The PDK used here is ASAP7 with modified .lib files: the timing, capacitance and power values were changed, while the .lef, .gds and wire RC files are unchanged. All results below are for the modified .lib, and differ from what the original PDK gives.

## config.mk

```make
export PLATFORM = asap7
export DESIGN_NAME = bit_rev_order
export DESIGN_NICKNAME = d
export VERILOG_FILES = /design/src/rtl/bit_rev_pkg.sv /design/src/rtl/bit_reverse.sv /design/src/rtl/bit_rev_order.sv
export SDC_FILE = /design/constraint.sdc
export NUM_CORES = 1
export LEC_CHECK = 0
export BC_NLDM_LIB_FILES = /design/modified/asap7sc7p5t_AO_RVT_FF_nldm_211120.lib /design/modified/asap7sc7p5t_INVBUF_RVT_FF_nldm_220122.lib /design/modified/asap7sc7p5t_OA_RVT_FF_nldm_211120.lib /design/modified/asap7sc7p5t_SIMPLE_RVT_FF_nldm_211120.lib /design/modified/asap7sc7p5t_SEQ_RVT_FF_nldm_220123.lib
export BUFFER_PORTS_ARGS = -buffer_cell BUFx2_ASAP7_75t_R
export CAP_MARGIN = 20
export CORE_UTILIZATION = 48
export CORNER = BC
export DETAILED_ROUTE_END_ITERATION = 8
export PLACE_DENSITY = 0.78
export SKIP_CTS_REPAIR_TIMING = 1
export SKIP_LAST_GASP = 1
export SLEW_MARGIN = 20
export SYNTH_ARGS = -nofsm -noshare
export SYNTH_HDL_FRONTEND = slang
export SYNTH_SLANG_ARGS = --single-unit
```

## constraint.sdc

```tcl
# times in ps, capacitances in fF
create_clock -name Clk -period 210 [get_ports Clk]
set_clock_uncertainty 15 [all_clocks]
set_input_delay 42 -clock Clk [delete_from_list [all_inputs] [get_ports Clk]]
set_output_delay 42 -clock Clk [all_outputs]
set_load 1 [all_outputs]
```

## src/rtl/bit_rev_pkg.sv

```systemverilog
// Shared definitions for the bit-reversal permutation engine.
//   ADDR_W_DEF / DATA_W_DEF : default address / sample widths
//   state_e                 : controller state encoding
//   bit_rev()               : reference bit reversal over the low w bits
package bit_rev_pkg;

  localparam int ADDR_W_DEF = 10;
  localparam int DATA_W_DEF = 18;

  typedef enum logic [2:0] {
    ST_IDLE  = 3'd0,
    ST_SCAN  = 3'd1,
    ST_LATCH = 3'd2,
    ST_WRITE = 3'd3,
    ST_DONE  = 3'd4
  } state_e;

  function automatic logic [31:0] bit_rev(input logic [31:0] v, input int w);
    logic [31:0] r;
    r = '0;
    for (int k = 0; k < w; k++) r[w-1-k] = v[k];
    return r;
  endfunction

endpackage

```

## src/rtl/bit_reverse.sv

```systemverilog
// Combinational W-bit reverser: out_o[k] = in_i[W-1-k].
//   in_i  : index
//   out_o : bit-reversed index
module bit_reverse #(
  parameter int W = 10
) (
  input  logic [W-1:0] in_i,
  output logic [W-1:0] out_o
);

  for (genvar k = 0; k < W; k++) begin : g_bit
    assign out_o[k] = in_i[W-1-k];
  end

endmodule

```

## src/rtl/bit_rev_order.sv

```systemverilog
// In-place bit-reversal permutation of a 2^ADDR_W-word memory held in an
// external true dual-port RAM (1-cycle synchronous read). For every i with
// i < rev(i) the pair is read together on ports A/B, then written back
// swapped. tc pulses for one cycle when the pass is complete.
//   Clk           : clock
//   reset         : async active-low reset
//   start         : begin a pass (sampled only in IDLE)
//   DinA / DinB   : RAM read data, valid the cycle after the address
//   write_enableA/B, addrA/B, DoutA/B : RAM write strobes, addresses, data
//   tc            : one-cycle completion pulse
module bit_rev_order
  import bit_rev_pkg::*;
#(
  parameter int ADDR_W = ADDR_W_DEF,
  parameter int DATA_W = DATA_W_DEF
) (
  input  logic              Clk,
  input  logic              reset,
  input  logic              start,
  input  logic [DATA_W-1:0] DinA,
  input  logic [DATA_W-1:0] DinB,
  output logic              write_enableA,
  output logic              write_enableB,
  output logic [ADDR_W-1:0] addrA,
  output logic [ADDR_W-1:0] addrB,
  output logic [DATA_W-1:0] DoutA,
  output logic [DATA_W-1:0] DoutB,
  output logic              tc
);

  localparam logic [ADDR_W-1:0] LAST = '1;

  state_e            state_q, state_d;
  logic [ADDR_W-1:0] i_q, i_d;
  logic [ADDR_W-1:0] rev_d;
  logic [ADDR_W-1:0] addrA_q, addrA_d, addrB_q, addrB_d;
  logic [DATA_W-1:0] doutA_q, doutA_d, doutB_q, doutB_d;
  logic              we_q, we_d, tc_q, tc_d;

  // Reverse of the *next* index, so the address registers track the state
  // they are entering and every output stays registered.
  bit_reverse #(.W(ADDR_W)) u_rev (
    .in_i  (i_d),
    .out_o (rev_d)
  );

  // State register (outputs registered alongside)
  always_ff @(posedge Clk or negedge reset) begin
    if (!reset) begin
      state_q <= ST_IDLE;
      i_q     <= '0;
      addrA_q <= '0;
      addrB_q <= '0;
      doutA_q <= '0;
      doutB_q <= '0;
      we_q    <= 1'b0;
      tc_q    <= 1'b0;
    end else begin
      state_q <= state_d;
      i_q     <= i_d;
      addrA_q <= addrA_d;
      addrB_q <= addrB_d;
      doutA_q <= doutA_d;
      doutB_q <= doutB_d;
      we_q    <= we_d;
      tc_q    <= tc_d;
    end
  end

  // Next-state logic. In SCAN, addrB_q already holds rev(i_q).
  always_comb begin
    state_d = state_q;
    i_d     = i_q;
    unique case (state_q)
      ST_IDLE: if (start) begin
        state_d = ST_SCAN;
        i_d     = '0;
      end
      ST_SCAN: begin
        if (i_q < addrB_q)   state_d = ST_LATCH;
        else if (i_q == LAST) state_d = ST_DONE;
        else                  i_d = i_q + 1'b1;
      end
      ST_LATCH: state_d = ST_WRITE;
      ST_WRITE: begin
        if (i_q == LAST) state_d = ST_DONE;
        else begin
          state_d = ST_SCAN;
          i_d     = i_q + 1'b1;
        end
      end
      ST_DONE: state_d = ST_IDLE;
      default: state_d = ST_IDLE;
    endcase
  end

  // Output logic: values for the state being entered. Data is cross-captured
  // at the end of LATCH so WRITE puts mem[rev(i)] at i and mem[i] at rev(i).
  always_comb begin
    logic busy;
    busy    = (state_d == ST_SCAN) || (state_d == ST_LATCH) || (state_d == ST_WRITE);
    addrA_d = busy ? i_d   : '0;
    addrB_d = busy ? rev_d : '0;
    we_d    = (state_d == ST_WRITE);
    tc_d    = (state_d == ST_DONE);
    doutA_d = (state_q == ST_LATCH) ? DinB : doutA_q;
    doutB_d = (state_q == ST_LATCH) ? DinA : doutB_q;
  end

  assign write_enableA = we_q;
  assign write_enableB = we_q;
  assign addrA         = addrA_q;
  assign addrB         = addrB_q;
  assign DoutA         = doutA_q;
  assign DoutB         = doutB_q;
  assign tc            = tc_q;

endmodule

```

## asap7_excerpts/config.mk

```make
# From asap7/config.mk (excerpt)
# The design's config.mk overrides what is set with ?=.
export DONT_USE_CELLS          = *x1p*_ASAP7* *xp*_ASAP7*
export DONT_USE_CELLS          += SDF* ICG*
export PLACE_DENSITY ?= 0.60
export MIN_ROUTING_LAYER       ?= M2
export MIN_CLK_ROUTING_LAYER   ?= M4
export MAX_ROUTING_LAYER       ?= M7
```

## asap7_excerpts/tech.lef

```lef
# From asap7/lef/asap7_tech_1x_201209.lef (excerpt)
LAYER M1
  TYPE ROUTING ;
  DIRECTION VERTICAL ;
  PITCH 0.036 ;
  WIDTH 0.018 ;
END M1
LAYER M2
  TYPE ROUTING ;
  DIRECTION HORIZONTAL ;
  WIDTH 0.018 ;
  PITCH 0.045 0.036 ;
END M2
LAYER M3
  TYPE ROUTING ;
  DIRECTION VERTICAL ;
  PITCH 0.036 ;
  WIDTH 0.018 ;
END M3
LAYER M4
  TYPE ROUTING ;
  DIRECTION HORIZONTAL ;
  PITCH 0.048 ;
  WIDTH 0.024 ;
END M4
LAYER M5
  TYPE ROUTING ;
  DIRECTION VERTICAL ;
  PITCH 0.048 ;
  WIDTH 0.024 ;
END M5
LAYER M6
  TYPE ROUTING ;
  DIRECTION HORIZONTAL ;
  PITCH 0.064 ;
  WIDTH 0.032 ;
END M6
LAYER M7
  TYPE ROUTING ;
  DIRECTION VERTICAL ;
  PITCH 0.064 ;
  WIDTH 0.032 ;
  TYPE ROUTING ;
  DIRECTION VERTICAL ;
END M7
# From asap7/lef/asap7sc7p5t_28_R_1x_220121a.lef (excerpt)
SITE asap7sc7p5t
  CLASS CORE ;
  SIZE 0.054 BY 0.270 ;
END asap7sc7p5t
```

## asap7_excerpts/setRC.tcl

```tcl
# From asap7/setRC.tcl (excerpt)
# Resistance in kohm and capacitance in fF, per um of wire. Final timing uses extracted values instead.
set_layer_rc -layer M2 -resistance 4.62311E-02 -capacitance 1.84542E-01
set_layer_rc -layer M3 -resistance 3.63251E-02 -capacitance 1.53955E-01
set_layer_rc -layer M4 -resistance 2.03083E-02 -capacitance 1.89434E-01
set_layer_rc -layer M5 -resistance 1.93005E-02 -capacitance 1.71593E-01
set_layer_rc -layer M6 -resistance 1.18619E-02 -capacitance 1.76146E-01
set_layer_rc -layer M7 -resistance 1.25311E-02 -capacitance 1.47030E-01
set_wire_rc -signal -resistance 3.23151E-02 -capacitance 1.73323E-01
set_wire_rc -clock -resistance 5.13971E-02 -capacitance 1.44549E-01
```

## asap7_excerpts/modified/cells.lib

```liberty
/* modified .lib (not the original values) */
/* An excerpt, not the whole library; the values are the modified ones that the flow read. Cells:
   for some kinds of gate, the type with the most total area after synthesis. Some cells of the
   worst setup path after synthesis are included. Delay tables are given for some arcs of that path,
   cut to the rows and columns near its slews and loads. Where several tables fit an arc's edges,
   the slowest sets its delay; tables that set no delay on this path are left out. The other tables
   are samples, cut to their first index points. All files have the units and conditions of the
   first. Everything else is left out. */
/* /design/modified/asap7sc7p5t_AO_RVT_FF_nldm_211120.lib (modified) */
library (asap7sc7p5t_AO_RVT_FF_nldm_211120) {
  delay_model : table_lookup;
  capacitive_load_unit (1,ff);
  leakage_power_unit : "1pW";
  time_unit : "1ps";
  voltage_unit : "1V";
  nom_voltage : 0.77;
  lu_table_template (delay_template_7x7_x1) {
    variable_1 : input_net_transition;
    variable_2 : total_output_net_capacitance;
  }
  power_lut_template (power_template_7x7_x1) {
    variable_1 : input_transition_time;
    variable_2 : total_output_net_capacitance;
  }
  cell (AO21x1_ASAP7_75t_R) {
    area : 0.08748;
    leakage_power () {
      value : 132.864;
    }
    pin (Y) {
      direction : output;
      function : "(A1 * A2) + (B)";
      timing () {
        related_pin : "A1";
        timing_sense : positive_unate;
        timing_type : combinational;
        cell_rise (delay_template_7x7_x1) {
          index_1 ("5, 10, 20");
          index_2 ("0.72, 1.44, 2.88");
          values ( \
            "11.3211, 13.4096, 17.1504", \
            "12.1272, 14.2191, 17.9549", \
            "13.4618, 15.592, 19.3676" \
          );
        }
      }
      internal_power () {
        related_pin : "B";
        when : "(!A1 * !A2)";
        rise_power (power_template_7x7_x1) {
          index_1 ("5, 10");
          index_2 ("0.72, 1.44, 2.88");
          values ( \
            "0.166914, 0.174767, 0.181577", \
            "0.1589, 0.165361, 0.17241" \
          );
        }
      }
    }
    pin (A1) {
      direction : input;
      capacitance : 0.675809;
      rise_capacitance : 0.675809;
      fall_capacitance : 0.666641;
    }
    pin (A2) {
      direction : input;
      capacitance : 0.691249;
      rise_capacitance : 0.691249;
      fall_capacitance : 0.691061;
    }
    pin (B) {
      direction : input;
      capacitance : 0.691565;
      rise_capacitance : 0.683232;
      fall_capacitance : 0.691565;
    }
  }
}
/* /design/modified/asap7sc7p5t_INVBUF_RVT_FF_nldm_220122.lib (modified) */
library (asap7sc7p5t_INVBUF_RVT_FF_nldm_211120) {
  lu_table_template (delay_template_7x7_x1) {
    variable_1 : input_net_transition;
    variable_2 : total_output_net_capacitance;
  }
  cell (BUFx2_ASAP7_75t_R) {
    area : 0.0729;
    leakage_power () {
      value : 166.999;
    }
    pin (Y) {
      direction : output;
      function : "A";
      timing () {
        related_pin : "A";
        timing_sense : positive_unate;
        timing_type : combinational;
        cell_rise (delay_template_7x7_x1) {
          index_1 ("5, 10");
          index_2 ("1.44, 2.88");
          values ( \
            "12.5763, 14.8429", \
            "14.0875, 16.3483" \
          );
        }
      }
    }
    pin (A) {
      direction : input;
      capacitance : 0.663598;
      rise_capacitance : 0.663598;
      fall_capacitance : 0.663212;
    }
  }
  cell (INVx1_ASAP7_75t_R) {
    area : 0.04374;
    leakage_power () {
      value : 45.3365;
    }
    pin (Y) {
      direction : output;
      function : "!A";
      timing () {
        related_pin : "A";
        timing_sense : negative_unate;
        timing_type : combinational;
        cell_rise (delay_template_7x7_x1) {
          index_1 ("5, 10, 20");
          index_2 ("0.72, 1.44");
          values ( \
            "3.96401, 5.47127", \
            "5.09206, 6.75476", \
            "6.68848, 8.89704" \
          );
        }
      }
    }
    pin (A) {
      direction : input;
      capacitance : 0.519624;
      rise_capacitance : 0.519595;
      fall_capacitance : 0.519624;
    }
  }
}
/* /design/modified/asap7sc7p5t_OA_RVT_FF_nldm_211120.lib (modified) */
library (asap7sc7p5t_OA_RVT_FF_nldm_211120) {
  lu_table_template (delay_template_7x7_x1) {
    variable_1 : input_net_transition;
    variable_2 : total_output_net_capacitance;
  }
  cell (OA211x2_ASAP7_75t_R) {
    area : 0.11664;
    leakage_power () {
      value : 117.561;
    }
    pin (Y) {
      direction : output;
      function : "(A1 * B * C) + (A2 * B * C)";
      timing () {
        related_pin : "B";
        timing_sense : positive_unate;
        timing_type : combinational;
        when : "(A1 * !A2 * C)";
        cell_rise (delay_template_7x7_x1) {
          index_1 ("5, 10, 20");
          index_2 ("1.44, 2.88, 5.76");
          values ( \
            "19.1859, 21.9446, 26.5303", \
            "20.1645, 22.9224, 27.51", \
            "22.2142, 24.9726, 29.5564" \
          );
        }
      }
    }
    pin (A1) {
      direction : input;
      capacitance : 0.514108;
      rise_capacitance : 0.509807;
      fall_capacitance : 0.514108;
    }
    pin (A2) {
      direction : input;
      capacitance : 0.541898;
      rise_capacitance : 0.541564;
      fall_capacitance : 0.541898;
    }
    pin (B) {
      direction : input;
      capacitance : 0.415166;
      rise_capacitance : 0.415166;
      fall_capacitance : 0.408776;
    }
    pin (C) {
      direction : input;
      capacitance : 0.424898;
      rise_capacitance : 0.424898;
      fall_capacitance : 0.417185;
    }
  }
  cell (OA21x2_ASAP7_75t_R) {
    area : 0.10206;
    pin (Y) {
      direction : output;
      function : "(A1 * B) + (A2 * B)";
      timing () {
        related_pin : "A1";
        timing_sense : positive_unate;
        timing_type : combinational;
        cell_rise (delay_template_7x7_x1) {
          index_1 ("20, 40");
          index_2 ("1.44, 2.88, 5.76");
          values ( \
            "19.2783, 21.7047, 25.8914", \
            "23.256, 25.7432, 29.9797" \
          );
        }
      }
      timing () {
        related_pin : "A2";
        timing_sense : positive_unate;
        timing_type : combinational;
        cell_rise (delay_template_7x7_x1) {
          index_1 ("5, 10, 20");
          index_2 ("1.44, 2.88");
          values ( \
            "14.6057, 17.0436", \
            "15.9289, 18.3663", \
            "18.546, 20.9772" \
          );
        }
      }
    }
    pin (A1) {
      direction : input;
      capacitance : 0.587439;
      rise_capacitance : 0.579614;
      fall_capacitance : 0.587439;
    }
    pin (A2) {
      direction : input;
      capacitance : 0.616065;
      rise_capacitance : 0.616065;
      fall_capacitance : 0.616;
    }
    pin (B) {
      direction : input;
      capacitance : 0.604505;
      rise_capacitance : 0.604505;
      fall_capacitance : 0.597789;
    }
  }
}
/* /design/modified/asap7sc7p5t_SIMPLE_RVT_FF_nldm_211120.lib (modified) */
library (asap7sc7p5t_SIMPLE_RVT_FF_nldm_250407) {
  lu_table_template (delay_template_7x7) {
    variable_1 : input_net_transition;
    variable_2 : total_output_net_capacitance;
  }
  power_lut_template (power_template_7x7) {
    variable_1 : input_transition_time;
    variable_2 : total_output_net_capacitance;
  }
  cell (AND2x2_ASAP7_75t_R) {
    area : 0.08748;
    cell_leakage_power : 101.442;
    leakage_power () {
      value : 101.442;
    }
    pin (Y) {
      direction : output;
      function : "(A * B)";
      internal_power () {
        related_pin : "B";
        rise_power (power_template_7x7) {
          index_1 ("5, 10");
          index_2 ("1.44, 2.88");
          values ( \
            "0.820013, 0.847396", \
            "0.807614, 0.831549" \
          );
        }
      }
    }
    pin (A) {
      direction : input;
      capacitance : 0.571182;
      rise_capacitance : 0.571182;
      fall_capacitance : 0.559778;
    }
    pin (B) {
      direction : input;
      capacitance : 0.582781;
      rise_capacitance : 0.5819;
      fall_capacitance : 0.582781;
    }
  }
  cell (AND3x2_ASAP7_75t_R) {
    area : 0.10206;
    pin (Y) {
      direction : output;
      function : "(A * B * C)";
      timing () {
        related_pin : "C";
        timing_sense : positive_unate;
        timing_type : combinational;
        cell_rise (delay_template_7x7) {
          index_1 ("5, 10, 20, 40");
          index_2 ("1.44, 2.88, 5.76");
          values ( \
            "23.154, 26.4081, 31.8016", \
            "23.9277, 27.1771, 32.5736", \
            "25.3459, 28.5969, 33.9842", \
            "27.5795, 30.8934, 36.3753" \
          );
        }
      }
    }
    pin (A) {
      direction : input;
      capacitance : 0.660667;
      rise_capacitance : 0.659798;
      fall_capacitance : 0.660667;
    }
    pin (B) {
      direction : input;
      capacitance : 0.618458;
      rise_capacitance : 0.618458;
      fall_capacitance : 0.607364;
    }
    pin (C) {
      direction : input;
      capacitance : 0.651973;
      rise_capacitance : 0.651973;
      fall_capacitance : 0.640013;
    }
  }
  cell (AND4x2_ASAP7_75t_R) {
    area : 0.11664;
    pin (Y) {
      direction : output;
      function : "(A * B * C * D)";
      timing () {
        related_pin : "D";
        timing_sense : positive_unate;
        timing_type : combinational;
        cell_rise (delay_template_7x7) {
          index_1 ("10, 20");
          index_2 ("1.44, 2.88");
          values ( \
            "29.8761, 33.509", \
            "31.0388, 34.6675" \
          );
        }
      }
    }
    pin (A) {
      direction : input;
      capacitance : 0.663416;
      rise_capacitance : 0.662326;
      fall_capacitance : 0.663416;
    }
    pin (B) {
      direction : input;
      capacitance : 0.619778;
      rise_capacitance : 0.619778;
      fall_capacitance : 0.608743;
    }
    pin (C) {
      direction : input;
      capacitance : 0.617481;
      rise_capacitance : 0.617481;
      fall_capacitance : 0.606088;
    }
    pin (D) {
      direction : input;
      capacitance : 0.635389;
      rise_capacitance : 0.635389;
      fall_capacitance : 0.62304;
    }
  }
  cell (NAND2x1_ASAP7_75t_R) {
    area : 0.08748;
    cell_leakage_power : 99.311;
    leakage_power () {
      value : 99.311;
    }
    pin (Y) {
      direction : output;
      function : "(!A) + (!B)";
      timing () {
        related_pin : "A";
        timing_sense : negative_unate;
        timing_type : combinational;
        cell_rise (delay_template_7x7) {
          index_1 ("5, 10");
          index_2 ("0.72, 1.44, 2.88");
          values ( \
            "8.76308, 11.0256, 15.4237", \
            "10.6152, 12.8913, 17.3193" \
          );
        }
      }
    }
    pin (A) {
      direction : input;
      capacitance : 0.927923;
      rise_capacitance : 0.927923;
      fall_capacitance : 0.898967;
    }
    pin (B) {
      direction : input;
      capacitance : 0.929273;
      rise_capacitance : 0.927888;
      fall_capacitance : 0.929273;
    }
  }
  cell (NOR2x1_ASAP7_75t_R) {
    area : 0.08748;
    cell_leakage_power : 79.8188;
    leakage_power () {
      value : 79.8188;
    }
    pin (Y) {
      direction : output;
      function : "(!A * !B)";
      timing () {
        related_pin : "A";
        timing_sense : negative_unate;
        timing_type : combinational;
        cell_rise (delay_template_7x7) {
          index_1 ("5, 10");
          index_2 ("0.72, 1.44");
          values ( \
            "7.13901, 9.12662", \
            "8.42133, 10.4724" \
          );
        }
      }
    }
    pin (A) {
      direction : input;
      capacitance : 0.838869;
      rise_capacitance : 0.810618;
      fall_capacitance : 0.838869;
    }
    pin (B) {
      direction : input;
      capacitance : 0.850226;
      rise_capacitance : 0.850226;
      fall_capacitance : 0.848717;
    }
  }
  cell (OR3x1_ASAP7_75t_R) {
    area : 0.08748;
    cell_leakage_power : 84.4558;
    leakage_power () {
      value : 84.4558;
    }
    pin (Y) {
      direction : output;
      function : "(A) + (B) + (C)";
      timing () {
        related_pin : "A";
        timing_sense : positive_unate;
        timing_type : combinational;
        cell_rise (delay_template_7x7) {
          index_1 ("5, 10");
          index_2 ("0.72, 1.44, 2.88");
          values ( \
            "9.3864, 11.3421, 15.0079", \
            "10.7087, 12.6669, 16.3396" \
          );
        }
      }
    }
    pin (A) {
      direction : input;
      capacitance : 0.549104;
      rise_capacitance : 0.549104;
      fall_capacitance : 0.548072;
    }
    pin (B) {
      direction : input;
      capacitance : 0.515077;
      rise_capacitance : 0.505226;
      fall_capacitance : 0.515077;
    }
    pin (C) {
      direction : input;
      capacitance : 0.542865;
      rise_capacitance : 0.531857;
      fall_capacitance : 0.542865;
    }
  }
  cell (TIEHIx1_ASAP7_75t_R) {
    area : 0.04374;
    cell_leakage_power : 0.968628;
    leakage_power () {
      value : 0.968628;
    }
    pin (H) {
      direction : output;
      function : "1";
    }
  }
  cell (XNOR2x2_ASAP7_75t_R) {
    area : 0.16038;
    cell_leakage_power : 262.421;
    leakage_power () {
      value : 262.421;
    }
    pin (Y) {
      direction : output;
      function : "(A * B) + (!A * !B)";
      timing () {
        related_pin : "B";
        timing_sense : non_unate;
        timing_type : combinational;
        cell_rise (delay_template_7x7) {
          index_1 ("20, 40");
          index_2 ("1.44, 2.88");
          values ( \
            "21.2126, 23.1829", \
            "24.3461, 26.3184" \
          );
        }
      }
    }
    pin (A) {
      direction : input;
      capacitance : 0.974016;
      rise_capacitance : 0.968247;
      fall_capacitance : 0.974016;
    }
    pin (B) {
      direction : input;
      capacitance : 0.912906;
      rise_capacitance : 0.912906;
      fall_capacitance : 0.826395;
    }
  }
}
/* /design/modified/asap7sc7p5t_SEQ_RVT_FF_nldm_220123.lib (modified) */
library (asap7sc7p5t_SEQ_RVT_FF_nldm_220123) {
  lu_table_template (delay_template_7x7) {
    variable_1 : input_net_transition;
    variable_2 : total_output_net_capacitance;
  }
  power_lut_template (passive_power_template_7x1) {
    variable_1 : input_transition_time;
  }
  cell (DFFASRHQNx1_ASAP7_75t_R) {
    area : 0.37908;
    leakage_power () {
      value : 244.059;
    }
    pin (QN) {
      direction : output;
      function : "IQN";
      timing () {
        related_pin : "CLK";
        timing_sense : non_unate;
        timing_type : rising_edge;
        cell_rise (delay_template_7x7) {
          index_1 ("5, 10, 20");
          index_2 ("1.44, 2.88, 5.76");
          values ( \
            "35.6187, 40.7488, 49.2654", \
            "36.9609, 42.0934, 50.6083", \
            "39.3441, 44.4762, 52.9937" \
          );
        }
      }
    }
    pin (CLK) {
      direction : input;
      capacitance : 0.407553;
      rise_capacitance : 0.407553;
      fall_capacitance : 0.407396;
      internal_power () {
        when : "(!D * !RESETN * !SETN * !QN)";
        rise_power (passive_power_template_7x1) {
          index_1 ("5, 10, 20");
          values ( \
            "0.418125, 0.412075, 0.406215" \
          );
        }
      }
    }
    pin (D) {
      direction : input;
      capacitance : 0.504977;
      rise_capacitance : 0.504977;
      fall_capacitance : 0.502614;
    }
    pin (RESETN) {
      direction : input;
      capacitance : 0.650356;
      rise_capacitance : 0.650356;
      fall_capacitance : 0.648245;
    }
    pin (SETN) {
      direction : input;
      capacitance : 0.943213;
      rise_capacitance : 0.941309;
      fall_capacitance : 0.943213;
    }
    ff (IQN,IQNN) {
      clear : "!SETN";
      clocked_on : "CLK";
      next_state : "!D";
      preset : "!RESETN";
    }
  }
}
```

Results with the modified .lib:
# Word level (Yosys, flattened, before mapping)
# Index checks and enable logic that the tools add are counted.
# op_classes
n_reduce_logical,3
mux,11
n_lt_le_gt_ge,1
eq_ne,8
add_sub_neg,1
# ops
operator,count
$mux W10,5
$pmux W10 S3,1
$eq A3 B2 Y1 const B,4
$mux W3,4
$pmux W3 S4,1
$add A10 B1 Y10 const B,1
$eq A10 B10 Y1 const B,1
$lt A10 B10 Y1,1
$eq A3 B1 Y1 const B,2
$eq A3 B3 Y1 const B,1
$logic_not A3 Y1,1
$logic_or A1 B1 Y1,2
# word_totals
word_cells,32
ff_bits,71

# Longest topological paths before layout
# logic_depth
ltp_word,8
mapped_depth,8

# By module
# Synthesis repeated with hierarchy kept, for this count alone.
# hier_totals
hier_cells,348
hier_area_um2,49.762
# modules_own_cells
mod,instances,seq_area_each_um2,area_each_um2,cells_each
bit_rev_order,1,26.536,49.033,338
bit_reverse,1,0.000,0.729,10

# Worst setup path after synthesis
# OpenSTA, ideal clock, no wires.
# synth_path
path_kind,reg-to-reg
from,register i_q[9]
to,"register addrB_q[7], in the netlist addrB[7]"
period_less_slack_ps,238.4
t_required_ps,182.1
setup_slack_ps,-28.4
n_path_buf,0
stages_incl_launch_ff,8
arrival_ps,210.6
setup_time_ps,12.9
path_cell_list,DFFASRHQNx1 -> XNOR2x2 -> OA211x2 -> OA211x2 -> AND3x2 -> OA21x2 -> AND4x2 -> OA21x2
# synth_between
elab_chain_len,8
word_cells_on_any_way,15
classes_between,order compare (1); eq/ne (4); mux (8); reduce/logical (2)
# synth_rtl
item,line,text
from (decl),bit_rev_order.sv:34,"logic [ADDR_W-1:0] i_q, i_d;"
from (signal assigned),bit_rev_order.sv:60,i_q <= i_d;
"parallel branches: the longest is 7 deep, another holds $lt A10 B10 Y1",-,
$mux W10 *,bit_rev_order.sv:103,addrB_d = busy ? rev_d : '0;
to (signal assigned),bit_rev_order.sv:62,addrB_q <= addrB_d;
to (decl),bit_rev_order.sv:36,"logic [ADDR_W-1:0] addrA_q, addrA_d, addrB_q, addrB_d;"
# Every way passes the cells marked *.
# A chain may end at the register's enable or synchronous reset.

# Worst setup path in the final report
# layout_path
from,register i_q[9]
to,"register addrB_q[3], in the netlist addrB[3]"
# layout_between
word_cells_on_any_way,15
classes_between,order compare (1); eq/ne (4); mux (8); reduce/logical (2)
# layout_rtl
item,line,text
"parallel branches: the longest is 3 deep, another holds $lt A10 B10 Y1",-,
$pmux W10 S3 *,bit_rev_order.sv:74,unique case (state_q)
named net i_d[6],bit_rev_order.sv:34,
$mux W10 *,bit_rev_order.sv:103,
# Mark *: on every way through the listed nets, which the timed path passes.

# Use of the excerpt's cells after synthesis
# synth_cells_by_type
cell_type,count,area_um2
DFFASRHQNx1,60,22.745
AO21x1,44,3.849
AND2x2,40,3.499
INVx1,63,2.756
BUFx2,18,1.312
OA211x2,10,1.166
OR3x1,11,0.962
OA21x2,9,0.919
NAND2x1,8,0.700
XNOR2x2,3,0.481
NOR2x1,4,0.350
AND4x2,1,0.117
AND3x2,1,0.102
TIEHIx1,1,0.044
types not in the excerpt (19),41,4.943
all cells,314,43.944

# Cell delays on the worst setup path before layout
# OpenSTA, ideal clock, no wires.
# synth_launch
path_kind,reg-to-reg
launch_clk_at_ps,0.0
# synth_arcs
cell_type,pins,edges,input_slew_ps,fanout,output_load_fF,arc_delay_ps,out_arrival_ps
DFFASRHQNx1,CLK->QN,rise->rise,0.0,6,4.34,43.7,43.7
XNOR2x2,B->Y,rise->rise,31.4,1,0.42,21.6,65.3
OA211x2,B->Y,rise->rise,5.6,2,0.98,18.4,83.7
OA211x2,B->Y,rise->rise,8.6,4,3.22,23.2,106.9
AND3x2,C->Y,rise->rise,15.1,6,5.52,32.8,139.8
OA21x2,A1->Y,rise->rise,24.9,8,5.09,25.9,165.7
AND4x2,D->Y,rise->rise,18.7,2,1.10,30.0,195.7
OA21x2,A2->Y,rise->rise,12.0,1,0.50,14.9,210.6
# synth_path_end
arrival_ps,210.6
t_required_ps,182.1
setup_slack_ps,-28.4

Results with the modified .lib:
==> out/results.ini <==
[die]
die_h_microns = 11.57
ioPinCount = 98
die-area_sq_um = 133.8
rows = 35
coreArea_sq_um = 89.81
fp.dieW_microns = 11.57
initial_core_util = 0.4893

[synthesis]
synth_area_leader_cell = DFFASRHQNx1
yosysWarnings = 1
ys.flop_type = DFFASRHQNx1
synth_async_sr_flop_share = 1.000
syn_avg_cell_area_sq_um = 0.1399
synthXorXnorAreaFrac = 0.01493
synth_common_cells = INVx1, DFFASRHQNx1, AO21x1
syn_inst = 314
synth_area_sq_um = 43.94
synth_top_area_frac = 0.5176
synth_comb_area_leader = compound AO/OA/AOI/OAI gates
ys_ff_latch = 60
synth_area_leaders = DFFASRHQNx1, AO21x1, AND2x2
seq_area_frac_synth = 0.5176
yosys.area_share.adder = 0
yosysUniqueCellTypes = 33
synth_compound_area_frac = 0.1944
yosys.area_share.simple = 0.1762
yosys.cell_count.top_type = INVx1

[place]
portBuffers = 97
dpl.hpwl_microns = 724.9
dpl_cell_area_sq_um = 56.85
routabilityCongestion = 0.5965

[timing]
timing.fmax_mhz = 4267
worstMarginPinSlew_ps = 86.87
rsz0062_at_grt = true
finalCriticalPeriod_ps = 234.4
hold_violations = 0
worst_slack_ps = -24.37
final.period_utilization = 1.116
drv_slew = 0
relSlewSlack = 0.7285
setup-violations-final = 20

[setup_path]
cp_max_fo = 7
max_stage_delay_ps = 41
cp.arrival_ps = 259
crit_top_cell = OA211x2
worstSetupStartpointType = flip-flop
rrSetupSlack_ps = -24
worstSetupPathType = reg -> reg
critPathSlowestCell = DFFASRHQNx1
endpoint_kind = flip-flop
reg2reg_depth = 7
critPathRequiredTime_ps = 234
path_cells = XNOR2x2, OA211x2, OA211x2, AO21x2, OA21x2, AO32x2, AND2x4

[run_status]
status = complete, but fails checks
violations = negative setup slack

[worst_hold_path]
hold_class = in -> async

[power]
leakage_nw = 44.93
p_sw_mw = 0.6915
ir_worst_vdd_uv = 8705
p_seq_frac = 0.374
p_int_mw = 1.425
power.share.switching = 0.3267
p_clk_frac = 0.110
power_density_nw_per_um2 = 36060
power_mw = 2.116
share_comb_of_total_power = 0.515

[clock_tree]
cts.sinks = 60
cts_buffer_depth = 2
htree_levels = 3
cts_buffers = 9
cts-root-buf = BUFx2
insertion_delay_ps = 44
cts_tree = done
cts.reportedPaths.clkPinSlew_ps = 21

[routing]
dr.pass1.iters = 4
drt_iter0_markers = 55
ant_nets = 0
totalWireLength_microns = 913
drc = 0
via_per_inst = 5.894
wl_per_cell_microns = 1.607
vias = 3348

[global_route]
grt_pass1_wl_mm = 1.458
overflow = 0
grt_usage = 0.08394
grt_pass1_vias = 3311
grt_max_degree = 38

[job]
maxCapViolCount = 0

[layout]
design_area_sq_um = 58.68
layout.nets = 533
drive_gt1_frac = 0.4498
num_antenna_cells = 0
area_growth_pct = 33.54

power by group through the flow:
stage | clock [mW] | combinational, mW | sequential, mW
2_1_floorplan | 0 | 0.767 | 0.804
3_3_place_gp | 0 | 1.06 | 0.805
3_5_place_dp | 0 | 1.07 | 0.807
4_1_cts | 0.238 | 1.07 | 0.793
5_1_grt | 0.251 | 1.13 | 0.800
6_report | 0.233 | 1.09 | 0.792
registers in the layout, indices dropped and copies added, names as in the netlist:
name and flops:
addrB 9, i_q 10, addrA 1, write_enableA 1
DoutA 18, state_q 3, DoutB 18
cell families (layout without fill, tap and decap cells):
group	after synthesis	after routing
and+or+nand+nor	84	84
AOI/OAI and AO/OA	83	83
buffers and inverters	82	207
DFF	60	60
xor gates and xnor gates	4	4
other	1	60
placed cells by master (no fill, tap or decap), drive strengths merged:
cell and n:
OA21 9, NAND2 8, OR3 11, OAI21 6
TIEHI 60, AND3 4, AND5 2, INV 66
DFFASRHQN 60, AND4 2, AO21 45, AOI22 2
NAND3 1, NOR2 5, BUF 141, OR4 2
OR2 7, XNOR2 4, AO221 1, OA211 10
AOI211 2, AO22 3, AO32 3, AOI21 2
AND2 42
critical path, delay by kind of cell (launching register included):
family           cells  cell delay [ps]
flip-flops           1               41
XOR/XNOR             1               22
AO/OA/AOI/OAI        5              133
AND/OR/NAND/NOR      1               16
path summary, 6_finish.rpt:
check | endpoint | from
min reg2reg | DoutB[9]$_DFFE_PN0P_ | DoutB[9]$_DFFE_PN0P_
max in group asynchronous | i_q[0]$_DFF_PN0_ | reset
min in group Clk | DoutA[11]$_DFFE_PN0P_ | DinB[11]
min | DoutB[1]$_DFFE_PN0P_ | reset
max | addrB[3]$_DFF_PN0_ | i_q[9]$_DFF_PN0_
max reg2reg | addrB[3]$_DFF_PN0_ | i_q[9]$_DFF_PN0_
stage by stage:
| stage | std cells | setup TNS (ps) | utilization | hold WS (ps) | setup slack (ps) |
|---|---|---|---|---|---|
| after global routing | 568 | -366.5 | 0.6534 | 2.789 | -27.18 |
| after detailed placement | 549 | -209.7 | 0.6330 | 25.33 | -21.05 |
| after floorplan | 373 | -248.0 | - | 12.13 | -22.94 |
| after CTS | 564 | -286.3 | 0.6468 | -6.676 | -25.08 |
| final | 568 | -302.4 | 0.6534 | 2.751 | -24.37 |
| after global placement | 549 | -170.3 | 0.6330 | 25.22 | -18.92 |
area by class of cell:
class | count | area, sq um
Clock buffer | 12 | 1.006
Fill cell | 499 | 31.13
Timing Repair Buffer | 129 | 9.973
Multi-Input combinational cell | 171 | 17.31
Sequential cell | 60 | 22.74
Tap cell | 70 | 2.041
Inverter | 63 | 2.756
Tie cell | 60 | 2.624
Clock inverter | 3 | 0.2333
layer usage:
| metal | wire (microns) | share of wire | track usage |
|---|---|---|---|
| M4 | 133 | 0.15 | 0.04875 |
| M7 | 0 | 0 | 0 |
| M6 | 0 | 0 | 0 |
| M5 | 48 | 0.053 | 0.03725 |
| M3 | 427 | 0.47 | 0.1632 |
| M2 | 303 | 0.33 | 0.1668 |
Note: power is estimated with default switching activity, not from simulation.
